===== config.mk =====
export PLATFORM = ihp-sg13g2
export DESIGN_NAME = gpr_arbiter
export DESIGN_NICKNAME = d
export VERILOG_FILES = /design/src/rtl/gpr_arbiter.sv
export SDC_FILE = /design/constraint.sdc
export NUM_CORES = 1
export LEC_CHECK = 0
export ABC_AREA = 1
export BUFFER_PORTS_ARGS = -buffer_cell sg13g2_buf_1
export CORE_MARGIN = 18
export CORE_UTILIZATION = 30
export CTS_CLUSTER_DIAMETER = 200
export DETAILED_ROUTE_END_ITERATION = 10
export PLACE_DENSITY = 0.61
export SYNTH_ARGS = -nofsm -noshare
export SYNTH_HDL_FRONTEND = slang
export SYNTH_SLANG_ARGS = --single-unit

===== constraint.sdc =====
create_clock -name clk -period 1.9 [get_ports clk]
set_clock_uncertainty 0.1 [all_clocks]
set_input_delay 0.38 -clock clk [delete_from_list [all_inputs] [get_ports clk]]
set_output_delay 0.38 -clock clk [all_outputs]
set_load 0.01 [all_outputs]

===== src/rtl/gpr_arbiter.sv =====
// gpr_arbiter: round-robin sharing of the single-port GPR file between
// the execute datapath (requester 0) and the I/O / debug port (requester 1).
//
// Ports:
//   clk, rst            clock (rising edge), async active-low reset
//   req/we/addr/wdata0  requester 0 request bundle, held until ack0
//   ack0, rdata0        one-cycle completion pulse and read result
//   req/we/addr/wdata1  requester 1 request bundle, held until ack1
//   ack1, rdata1        one-cycle completion pulse and read result
//   gpr_addr/indata     registered GPR address and write data
//   gpr_read/write      registered GPR strobes, only ever high in ACCESS
//   gpr_outdata         GPR read data (high-Z unless gpr_read)
//   err0, err1          out-of-range flags, pulsed with ack (optional)
//
// Optional feature: define GPR_ARB_RANGE_CHECK_EN to add err0/err1 and
// suppress GPR access for addresses >= NUM_REGS.
module gpr_arbiter #(
    parameter int DATA_W   = 10,
    parameter int ADDR_W   = 4,
    parameter int NUM_REGS = 10
) (
    input  logic              clk,
    input  logic              rst,
    input  logic              req0,
    input  logic              we0,
    input  logic [ADDR_W-1:0] addr0,
    input  logic [DATA_W-1:0] wdata0,
    output logic              ack0,
    output logic [DATA_W-1:0] rdata0,
    input  logic              req1,
    input  logic              we1,
    input  logic [ADDR_W-1:0] addr1,
    input  logic [DATA_W-1:0] wdata1,
    output logic              ack1,
    output logic [DATA_W-1:0] rdata1,
`ifdef GPR_ARB_RANGE_CHECK_EN
    output logic              err0,
    output logic              err1,
`endif
    output logic [ADDR_W-1:0] gpr_addr,
    output logic [DATA_W-1:0] gpr_indata,
    output logic              gpr_read,
    output logic              gpr_write,
    input  logic [DATA_W-1:0] gpr_outdata
);

    if (NUM_REGS < 1 || NUM_REGS > (1 << ADDR_W)) begin : g_bad_cfg
        $error("gpr_arbiter: NUM_REGS does not fit ADDR_W");
    end

    typedef enum logic [1:0] {
        IDLE   = 2'd0,
        ACCESS = 2'd1,
        RESP   = 2'd2
    } state_t;

    state_t state_q, state_d;

    // Latched grant; gpr_addr / gpr_indata double as the latched
    // address and write data, so they need no separate copies.
    logic gnt_q, gnt_d;
    logic we_q, we_d;
    logic last_q, last_d;

    logic              read_d, write_d;
    logic              ack0_d, ack1_d;
    logic [ADDR_W-1:0] addr_d;
    logic [DATA_W-1:0] indata_d;
    logic [DATA_W-1:0] rdata0_d, rdata1_d;
    logic [DATA_W-1:0] cap;

    logic              sel;
    logic              sel_we;
    logic [ADDR_W-1:0] sel_addr;
    logic [DATA_W-1:0] sel_wdata;
    logic              sel_ok;

`ifdef GPR_ARB_RANGE_CHECK_EN
    localparam logic [ADDR_W:0] NUM_REGS_W = NUM_REGS[ADDR_W:0];
    logic ok_q, ok_d;
    logic err0_d, err1_d;
`endif

    // Winner in IDLE: a lone requester wins, a tie goes to the
    // requester that was not granted last.
    always_comb begin
        sel = req1;
        if (req0 && req1) begin
            sel = ~last_q;
        end
        sel_we    = sel ? we1    : we0;
        sel_addr  = sel ? addr1  : addr0;
        sel_wdata = sel ? wdata1 : wdata0;
`ifdef GPR_ARB_RANGE_CHECK_EN
        sel_ok = ({1'b0, sel_addr} < NUM_REGS_W);
        cap    = ok_q ? gpr_outdata : '0;
`else
        sel_ok = 1'b1;
        cap    = gpr_outdata;
`endif
    end

    always_comb begin
        state_d  = state_q;
        gnt_d    = gnt_q;
        we_d     = we_q;
        last_d   = last_q;
        addr_d   = gpr_addr;
        indata_d = gpr_indata;
        read_d   = 1'b0;
        write_d  = 1'b0;
        ack0_d   = 1'b0;
        ack1_d   = 1'b0;
        rdata0_d = rdata0;
        rdata1_d = rdata1;
`ifdef GPR_ARB_RANGE_CHECK_EN
        ok_d     = ok_q;
        err0_d   = 1'b0;
        err1_d   = 1'b0;
`endif
        unique case (state_q)
            IDLE: begin
                if (req0 || req1) begin
                    state_d  = ACCESS;
                    gnt_d    = sel;
                    we_d     = sel_we;
                    last_d   = sel;
                    addr_d   = sel_addr;
                    indata_d = sel_wdata;
                    // Strobes are registered, so they are set here to
                    // be high exactly during the ACCESS cycle.
                    read_d   = !sel_we && sel_ok;
                    write_d  = sel_we && sel_ok;
`ifdef GPR_ARB_RANGE_CHECK_EN
                    ok_d     = sel_ok;
`endif
                end
            end
            ACCESS: begin
                state_d = RESP;
                ack0_d  = !gnt_q;
                ack1_d  = gnt_q;
                if (!we_q) begin
                    if (gnt_q) begin
                        rdata1_d = cap;
                    end else begin
                        rdata0_d = cap;
                    end
                end
`ifdef GPR_ARB_RANGE_CHECK_EN
                err0_d = !gnt_q && !ok_q;
                err1_d = gnt_q && !ok_q;
`endif
            end
            RESP: begin
                state_d = IDLE;
            end
            default: begin
                state_d = IDLE;
            end
        endcase
    end

    always_ff @(posedge clk or negedge rst) begin
        if (!rst) begin
            state_q    <= IDLE;
            gnt_q      <= 1'b0;
            we_q       <= 1'b0;
            last_q     <= 1'b1;
            gpr_addr   <= '0;
            gpr_indata <= '0;
            gpr_read   <= 1'b0;
            gpr_write  <= 1'b0;
            ack0       <= 1'b0;
            ack1       <= 1'b0;
            rdata0     <= '0;
            rdata1     <= '0;
`ifdef GPR_ARB_RANGE_CHECK_EN
            ok_q       <= 1'b0;
            err0       <= 1'b0;
            err1       <= 1'b0;
`endif
        end else begin
            state_q    <= state_d;
            gnt_q      <= gnt_d;
            we_q       <= we_d;
            last_q     <= last_d;
            gpr_addr   <= addr_d;
            gpr_indata <= indata_d;
            gpr_read   <= read_d;
            gpr_write  <= write_d;
            ack0       <= ack0_d;
            ack1       <= ack1_d;
            rdata0     <= rdata0_d;
            rdata1     <= rdata1_d;
`ifdef GPR_ARB_RANGE_CHECK_EN
            ok_q       <= ok_d;
            err0       <= err0_d;
            err1       <= err1_d;
`endif
        end
    end

endmodule


* After elaboration in Yosys (flattened, before gate mapping)
Cells that the tools add are included.
** Storage, ports and cells
- Register bits :: 43
- Bits in latches :: 0
- Memory bits (writable) :: 0
- Bits in read-only memories :: 0
- Output and inout bits :: 38
- Word-level logic and storage cells :: 37
- Memories :: 0
** Cells by class
- Add/sub/neg operators :: 0
- Multiply operators :: 0
- Divide/modulo/power cells :: 0
- Order comparisons :: 0
- Eq/ne operators :: 2
- Shift operators :: 0
- Muxes and demuxes :: 12
- Bitwise operators :: 3
- Reductions and logical operators :: 8
** Operators by type and width (count)
- 2-to-1 mux 10 bit :: 1
- 2-to-1 mux 1 bit :: 8
- AND reduction 3 bit :: 2
- 2-to-1 mux 4 bit :: 1
- case mux 2 bit (2 select lines) :: 1
- inverter 1 bit :: 3
- equality test 2 x 1 -> 1 bit, second input constant :: 1
- logical NOT 1 bit :: 2
- logical NOT 2 bit :: 1
- 2-to-1 mux 2 bit :: 1
- != test 2 bit, second input constant :: 1
- AND reduction 2 bit :: 1
- logical AND 1 bit :: 1
- logical OR 1 bit :: 1

* Logic depth before layout (Yosys ltp)
Gate-level depths: netlist of run 1.
- Depth after elaboration :: 6
- Mapped depth :: 7
- Gate-level depth less buffers :: 6

* Least setup slack after synthesis of run 1
Ideal clock, no wire load.
- Path type :: input-to-reg
- Start point :: in req1
- End point :: reg gpr_addr[3]
- Arrival :: 0.909 ns
- Data required time :: 1.675 ns
- Path slack :: 0.765 ns
- Cell stages on the path :: 7
- Buffers on the path :: 2
- Path through :: buf_8 nor2_2 nor2_2 inv_8 buf_16 nand2_2 nand3_1
** On the way
- Longest elaborated chain between the ends :: 3
- Elaborated cells on any way between the ends :: 5
** Ends and longest elaborated chain
- from (decl) :: line 30 : input logic req1,
- logical AND 1 bit :: line 88 : if (req0 && req1) begin
- 2-to-1 mux 1 bit :: line 88
- 2-to-1 mux 4 bit :: line 92 : sel_addr = sel ? addr1 : addr0;
- to (signal assigned) :: line 188 : gpr_addr <= addr_d;
- to (decl) :: line 40 : output logic [ADDR_W-1:0] gpr_addr,
Parallel ways exist; a longest one is shown, timed or not.
A chain may end at the register's enable or synchronous reset.

* Worst setup path in the final report of run 1
- Start point :: reg state_q[0]
- End point :: reg rdata1[2]
** On the way
- Longest elaborated chain between the ends :: 2
** Ends and longest elaborated chain
- from (decl) :: line 57 : state_t state_q, state_d;
- from (signal assigned) :: line 184 : state_q <= state_d;
- equality test 2 x 1 -> 1 bit :: line 121 : unique case (state_q)
- AND reduction 3 bit (no line)
- to (signal assigned) :: line 195 : rdata1 <= rdata1_d;
- to (decl) :: line 35 : output logic [DATA_W-1:0] rdata1,
No other way between the ends.

==> results of run 1 <==
-- critical path, stage by stage, from the launching register on --
cell and delay [ns]:
sg13g2_dfrbpq_1 0.19, sg13g2_inv_2 0.05, sg13g2_nor3_1 0.13, sg13g2_nand2_1 0.20
sg13g2_buf_2 0.16, sg13g2_buf_1 0.14, sg13g2_o21ai_1 0.10
-- through the flow --
stage          worst slack, ns  cell area (um2)
6_report                 0.691             4210
4_1_cts                  0.670             4210
5_1_grt                  0.543             4210
2_1_floorplan            0.765             3420
3_3_place_gp             0.584             4050
3_5_place_dp             0.575             4050
-- placed cells by master (no fill, tap or decap), types with 9 or more instances in the layout --
master and count:
sg13g2_inv_1 21, sg13g2_nand4_1 14, sg13g2_dfrbpq_1 43, sg13g2_buf_1 103, sg13g2_nand2_2 9, sg13g2_o21ai_1 22
sg13g2_nand2_1 34, sg13g2_nand3_1 30, sg13g2_buf_4 9
-- where the power goes --
group	switching [W]	internal [W]
combinational	0.000538	0.000337
sequential	0.000131	0.00182
clock	0.000203	0.000182
-- sequential cells by signal (all words and copies together), names as in the netlist --
signal,cells
gpr_addr,4
rdata0,10
ack0,1
state_q,2
ack1,1
gpr_indata,10
gnt_q,1
last_q,1
gpr_write,1
rdata1,10
gpr_read,1
we_q,1
-- final cells by class --
| cell class | count | area share (%) |
|---|---|---|
| clock buffers | 9 | 3.10 |
| multi-input cells | 117 | 24.8 |
| repair buffers | 106 | 18.8 |
| inverters | 18 | 2.67 |
| flip-flops and latches | 43 | 50.1 |
| clock inverters | 5 | 0.647 |
-- final timing paths --
check | from | endpoint | slack [ns]
worst max-delay path | state_q[0] | rdata1[2] | 0.69
worst min-delay path | rdata0[0] | rdata0[0] | 0.19
worst max register to register | state_q[0] | rdata1[2] | 0.69
worst min register to register | rdata0[0] | rdata0[0] | 0.19
max in group asynchronous | rst | rdata1[1] | 0.90
min in group asynchronous | rst | rdata1[5] | 0.40
-- cell families (layout without fill, tap and decap cells) --
logic type | count (synthesis) | in the layout | share of synthesized area [%]
AO/OA/AOI/OAI | 23 | 23 | 6.10
flip-flops | 43 | 43 | 61.6
buffers and inverters | 29 | 138 | 7.96
AND/OR/NAND/NOR | 94 | 94 | 24.4
-- layer usage --
| metal | vias up | routed length (um) | global-route usage [%] |
|---|---|---|---|
| Metal1 | 888 | - | - |
| Metal2 | 721 | 3600 | 12.0 |
| Metal3 | 4 | 3740 | 9.13 |
| Metal4 | 0 | 18 | 0 |
| Metal5 | - | 0 | 0 |
==> results.ini, run 1 <==
[synth]
synthTopCellsByArea = sg13g2_dfrbpq_1 62%, sg13g2_nand3_1 8.0%, sg13g2_nand2_1 7.2%
postSynthAreaPerCell_um2 = 18.1
count_of_cell_types_in_the_netlist = 18
synthMostInstantiatedCell = sg13g2_dfrbpq_1
ys.flop_type = sg13g2_dfrbpq_1
synthesis.area_um2 = 3420
ys_ff_latch = 43
synth_largest_area_cell = sg13g2_dfrbpq_1
post_synth_most_frequent_cells = 43 x sg13g2_dfrbpq_1, 34 x sg13g2_nand2_1, 30 x sg13g2_nand3_1
synth_seq_area_share_pct = 61.6
synth_top_area_share_pct = 61.6
synthCells = 189
postSynthNetCount = 233
synthesis.yosys.warnings = 1

[sta]
setup_viol = 0
finalHoldViolCount = 0
finalMaxSlewViolations = 0
max_slew.worst_pin.slew_ns = 0.352
timing.setup.tns_ns = 0
hold-worst-slack_ns = 0.188
fmaxAchievable_ghz = 0.827
fin_crit_sh_pct = 63.7
relSlewSlack_pct = 86.0
drv_fanout = 0
grt_setup_unrepaired = false
period_minus_slack_ns = 1.21

[floorplan]
tap-cell-count = 0
ios = 82
fp.coreArea_um2 = 11200
die_w_um = 143
fp.dieArea_um2 = 20400
rows = 28
chip_height_um = 143
floorplan.initialDensity_pct = 30.5

[run_status]
status = finished clean

[final_layout]
syn2layout_area_growth_pct = 23.0
num_antenna_cells = 0
drive_above_1_share_pct = 8.39
post_layout_nonfiller_instances = 298
finish.utilization_pct = 37.5
finish.net_count = 339
multi_input_area_um2 = 1040
sequential_cell_area_um2 = 2110
fillCellCount = 750

[grt]
grt_antenna_before_repair = 0
grt.overflow.total = 0
grt_max_degree = 9
track_usage_pct = 5.21
grt_pass1_wl_um = 11500
number_of_global_route_vias_before_repair = 1836

[cts]
cts_hold_buffers = 0
post-cts-setup-buffer-count = 0
tritoncts = built
clock_latency_ns = 0.23
cts-root-to-sink-buffers = 2
cts.clk_slew.worst_paths_ns = 0.04
root_buffer = sg13g2_buf_4
htree_num_levels = 3
cts_sink_count = 43
cts-buffers-inserted = 9
ctsResizeCount = 0

[route]
remaining_drc_errors = 0
drt-vias-per-instance = 5.41
routedWlPerCell_um = 24.7
vias = 1613
detail_route.iter0.violations = 56
postRouteAntennaNets = 0
detailed_routing_iterations_pass_1 = 4
detail_route.wirelength_um = 7360

[worst_setup_path]
worst-path-max-fanout = 8
crit_path_start_kind = flop
end_kind = flop
timing.reg2reg.worst_path_depth = 6
worst_path_class_setup = flop to flop
data_required_critical_path_ns = 1.90
timing.critical_path.arrival_ns = 1.21

[job]
max-cap-violations = 0

[placement]
dp_hpwl_um = 5940
gp_congestion = 0.519
post-place-cells = 284
numPortBuffers = 81

[worst_hold_path]
hold_path_class = flop to flop
holdPathStages = 2

[pwr]
cellLeakagePower_nw = 450
p_per_area_nw_per_um2 = 763
maximum_resistive_drop_on_vdd_uv = 4630
post-layout-total-power_w = 0.00321

Note: power is estimated with default switching activity, not from simulation.
==> run 2, diff against run 1 <==
==> constraint.sdc (replaced) <==
create_clock -name clk -period 1.2 [get_ports clk]
set_clock_uncertainty 0.1 [all_clocks]
set_input_delay 0.24 -clock clk [delete_from_list [all_inputs] [get_ports clk]]
set_output_delay 0.24 -clock clk [all_outputs]
set_load 0.01 [all_outputs]
==> run 2 against run 1 <==
Compared with the run above: maximum frequency is 10% higher; design area is 2.1% higher; first-iteration DRC count is 39% lower; critical path depth stayed put; largest power group unchanged.
==> results.ini, run 2 (synthesized netlist as in run 1, its figures left out) <==
[run_status]
status = finished clean

[pwr]
cellLeakagePower_nw = 448
p_per_area_nw_per_um2 = 1190
maximum_resistive_drop_on_vdd_uv = 10500

[floorplan]
fp.dieArea_um2 = 20400
ios = 82
tap-cell-count = 0
chip_height_um = 143
floorplan.initialDensity_pct = 30.5
rows = 28
die_w_um = 143
fp.coreArea_um2 = 11200

[sta]
timing.setup.tns_ns = 0
setup_viol = 0
period_minus_slack_ns = 1.10
hold-worst-slack_ns = 0.0874
fin_crit_sh_pct = 91.5
grt_setup_unrepaired = false
max_slew.worst_pin.slew_ns = 0.227
fmaxAchievable_ghz = 0.910
relSlewSlack_pct = 90.9
finalHoldViolCount = 0
finalMaxSlewViolations = 0
drv_fanout = 0

[cts]
root_buffer = sg13g2_buf_4
cts-buffers-inserted = 9
post-cts-setup-buffer-count = 0
clock_latency_ns = 0.23
htree_num_levels = 3
cts_hold_buffers = 0
tritoncts = built
cts-root-to-sink-buffers = 2
cts_sink_count = 43
cts.clk_slew.worst_paths_ns = 0.04

[worst_setup_path]
timing.reg2reg.worst_path_depth = 6
timing.rr.start = state_q[1]
regToRegEndpoint = we_q
startpoint = state_q[1]
worst_path_class_setup = flop to flop
data_required_critical_path_ns = 1.22
worst-path-max-fanout = 8
r2r_slack_ns = 0.10
crit_path_start_kind = flop
timing.critical_path.arrival_ns = 1.11
end_kind = flop

[final_layout]
commonest_non_fill_non_tap_cell_in_the_layout = sg13g2_buf_1
num_antenna_cells = 0
finish.net_count = 348
largest_registers = gpr_indata (10), rdata0 (10), rdata1 (10)
fillCellCount = 742
syn2layout_area_growth_pct = 25.6
mostFrequentLayoutCells = 105 x sg13g2_buf_1, 43 x sg13g2_dfrbpq_1, 34 x sg13g2_nand2_1
drive_above_1_share_pct = 10.7

[worst_hold_path]
min_from = gpr_outdata[1]
holdPathEnd = rdata0[1]
holdPathStages = 3
hold_path_class = primary input to flop

[grt]
grt_pass1_wl_um = 11600
track_usage_pct = 5.28
grt_max_degree = 9
grt_antenna_before_repair = 0
number_of_global_route_vias_before_repair = 1811
grt.overflow.total = 0

[route]
routedWlPerCell_um = 24.6
remaining_drc_errors = 0
detailed_routing_iterations_pass_1 = 4
postRouteAntennaNets = 0
metal2_length_um = 3610
detail_route.iter0.violations = 34
wl_metal3_um = 3860
detailroute.wirelength.metal4_um = 72
vias = 1668
detail_route.wirelength_um = 7540
drt-vias-per-instance = 5.43

[job]
max-cap-violations = 0

[placement]
numPortBuffers = 81
dp_hpwl_um = 6120
gp_congestion = 0.533

==> run 2: cell types whose count changed in the layout (fill, tap and decap cells not counted), sizes merged <==
cell,change
buf,+9
==> run 2: metal layers <==
| layer | global-route usage, % | part of all wire, % | up-vias |
|---|---|---|---|
| Metal1 | - | - | 900 |
| Metal2 | 11.7 | 48 | 749 |
| Metal3 | 9.60 | 51 | 19 |
| Metal4 | 0 | 0.95 | 0 |
| Metal5 | 0 | 0 | - |
==> run 2: how the worst max path moves through the flow <==
stage | to | cells past startpoint
after global routing | rdata1[6] | 5
after CTS | gpr_indata[1] | 4
after detailed placement | gpr_addr[2] | 6
final | we_q | 6
after global placement | we_q | 6
after floorplan | gpr_addr[3] | 7
==> run 2: report_power, final <==
part	internal, W	switching, W	total (W)
clock network	0.000288	0.000326	0.000614
logic	0.000564	0.000852	0.00142
registers	0.00288	0.000214	0.00309
==> run 2: final cells by class <==
type / instances / area (um2) / share of cell area [%]
Clock buffer: 9 / 131 / 3.04
Clock inverter: 5 / 27.2 / 0.634
Inverter: 18 / 112 / 2.62
Multi-Input combinational cell: 117 / 1050 / 24.3
Sequential cell: 43 / 2110 / 49.0
Timing Repair Buffer: 115 / 873 / 20.3
==> run 2: worst max-delay path, cell delays in order, from the launching register on <==
cell and delay, ns:
sg13g2_dfrbpq_1 0.22, sg13g2_inv_1 0.05, sg13g2_nand2_2 0.05, sg13g2_nor2_2 0.19, sg13g2_buf_1 0.19, sg13g2_nand3_1 0.13, sg13g2_nand2_1 0.05
==> run 2: what timing repair did <==
item                       in CTS  in global routing
hold endpoints to repair        0                  0
setup endpoints to repair       0                  2
gates resized for setup         0                  1
==> run 2: metrics by stage <==
stage	util [%]	power, W	cell area (um2)	std cells	setup slack, ns
final	38.3	0.00512	4290	307	0.101
after global routing	38.3	0.00549	4290	307	0.00422
after CTS	38.2	0.00520	4290	307	0.102
after detailed placement	36.8	0.00458	4130	293	0.0587
after global placement	36.7	0.00455	4130	292	0.0694
after floorplan	-	0.00399	3420	189	0.205
==> run 3, diff against run 2 <==
--- a/config.mk
+++ b/config.mk
@@ -11,7 +11,9 @@
 export CORE_UTILIZATION = 30
 export CTS_CLUSTER_DIAMETER = 200
 export DETAILED_ROUTE_END_ITERATION = 10
-export PLACE_DENSITY = 0.61
+export HOLD_SLACK_MARGIN = 0.02
+export PLACE_DENSITY = 0.63
+export REMOVE_ABC_BUFFERS = 1
 export SYNTH_ARGS = -nofsm -noshare
 export SYNTH_HDL_FRONTEND = slang
 export SYNTH_SLANG_ARGS = --single-unit
==> constraint.sdc (replaced) <==
create_clock -name clk -period 0.9 [get_ports clk]
set_clock_uncertainty 0.1 [all_clocks]
set_input_delay 0.18 -clock clk [delete_from_list [all_inputs] [get_ports clk]]
set_output_delay 0.18 -clock clk [all_outputs]
set_load 0.01 [all_outputs]
==> run 3 against run 2 <==
Compared with the run above: the run now ends with negative setup slack unresolved; first-iteration DRC count increased by 110%; worst hold slack got worse by 0.053 ns; combinational power increased by 79%.
==> results.ini, run 3 (synthesized netlist as in run 1, its figures left out) <==
[run_status]
status = finished with violations
violations = negative setup slack

[worst_setup_path]
timing.critical_path.slowest_cell_delay_ns = 0.20
worst_path_class_setup = flop to flop
data_required_critical_path_ns = 0.91
end_kind = flop
crit_path_start_kind = flop
timing.reg2reg.worst_path_depth = 6
worst-path-max-fanout = 8
cp_cell_sequence = buf_1 > nor2_2 > buf_8 > buf_16 > nand4_1 > nand3_1
timing.critical_path.arrival_ns = 0.93
critical-path-slowest-cell = sg13g2_dfrbpq_2

[worst_hold_path]
hold_path_class = primary input to flop
holdPathStages = 3

[sta]
grt_setup_unrepaired = true
setup_viol = 8
finalMaxSlewViolations = 0
fmaxAchievable_ghz = 1.08
max_slew.worst_pin.slew_ns = 0.166
drv_fanout = 0
relSlewSlack_pct = 93.4
minimum_setup_slack_in_the_final_design_ns = -0.0228
fin_crit_sh_pct = 103
finalHoldViolCount = 0
period_minus_slack_ns = 0.923

[grt]
number_of_global_route_vias_before_repair = 1836
track_usage_pct = 5.53
grt_antenna_before_repair = 0
grt_pass1_wl_um = 12100
grt.overflow.total = 0
grt_max_degree = 9

[pwr]
maximum_resistive_drop_on_vdd_uv = 13300
cellLeakagePower_nw = 432
p_per_area_nw_per_um2 = 1600

[final_layout]
finish.net_count = 361
finish.utilization_pct = 41.9
commonest_non_fill_non_tap_cell_in_the_layout = sg13g2_buf_1
num_antenna_cells = 0
drive_above_1_share_pct = 20.6
post_layout_nonfiller_instances = 320
final_area_um2 = 4700
largest_registers = gpr_indata (10), rdata0 (10), rdata1 (10)
mostFrequentLayoutCells = 98 x sg13g2_buf_1, 40 x sg13g2_dfrbpq_1, 30 x sg13g2_nand3_1
syn2layout_area_growth_pct = 37.6

[cts]
cts-buffers-inserted = 9
clock_latency_ns = 0.23
cts.clk_slew.worst_paths_ns = 0.05
cts-root-to-sink-buffers = 2
cts_sink_count = 43
htree_num_levels = 3
root_buffer = sg13g2_buf_4
tritoncts = built

[route]
vias = 1690
detailed_routing_iterations_pass_1 = 4
detail_route.iter0.violations = 71
postRouteAntennaNets = 0
routedWlPerCell_um = 25.1
drt-vias-per-instance = 5.28
detail_route.wirelength_um = 8020
remaining_drc_errors = 0

[placement]
place_worst_setup_slack_ns = -0.0850
placedInstanceArea_um2 = 4410
dp_hpwl_um = 6480
gp_congestion = 0.534
numPortBuffers = 81
post-place-cells = 302

[floorplan]
fp.dieArea_um2 = 20400
rows = 28
fp.coreArea_um2 = 11200
die_w_um = 143
ios = 82
chip_height_um = 143
tap-cell-count = 0
floorplan.initialDensity_pct = 30.5

[job]
max-cap-violations = 0

[run 3: cell types whose count changed in the layout (fill, tap and decap cells not counted), sizes merged]
| cell | delta |
|---|---|
| buf | +13 |
[run 3: metrics by stage]
stage | hold WS [ns] | total power, W | TNS [ns]
6_report | 0.0341 | 0.00752 | -0.0732
5_1_grt | 0.0212 | 0.00797 | -1.79
4_1_cts | 0.0263 | 0.00750 | -0.137
3_5_place_dp | 0.168 | 0.00658 | -1.73
3_3_place_gp | 0.167 | 0.00654 | -1.25
2_1_floorplan | 0.158 | 0.00512 | -3.18
[run 3: worst max-delay path: cells and delay by family, from the launching register on]
kind	cells	cell delay, ns
flops	1	0.20
simple gates	3	0.26
buf+inv	3	0.24
[run 3: metal layers]
layer   wire (um)  track usage, %  vias to the layer above
Metal4         20               0                        0
Metal2       3940            13.0                      758
Metal1          -               -                      926
Metal5          0               0                        -
Metal3       4060            9.52                        6
[run 3: area by class of cell]
cell class	count	area, um2
repair buffers	128	1240
inverters	18	122
clock inverters	5	27.2
flip-flops and latches	43	2110
fillers	717	6520
clock buffers	9	131
multi-input cells	117	1080
[run 3: path summary, 6_finish.rpt]
check | from | endpoint | slack [ns]
min reg2reg | gnt_q | ack0 | 0.19
max in group asynchronous | rst | rdata1[3] | 0.32
min in group asynchronous | rst | gnt_q | 0.20
max | state_q[0] | gpr_addr[2] | -0.02
min | gpr_outdata[3] | rdata0[3] | 0.03
max reg2reg | state_q[0] | gpr_addr[2] | -0.02
[run 3: what timing repair did]
item                       in CTS  in global routing
resized for setup              12                 14
setup buffers                   1                  3
hold buffers                    0                  0
cloned                          0                  0
pin swaps                      13                 10
setup endpoints to repair      37                 38
[run 3: power breakdown]
| group | switching, W | internal, W | total [W] |
|---|---|---|---|
| Sequential | 0.000302 | 0.00385 | 0.00415 |
| Combinational | 0.00129 | 0.00125 | 0.00254 |
| Clock | 0.000444 | 0.000384 | 0.000828 |
| Total | 0.00203 | 0.00549 | 0.00752 |
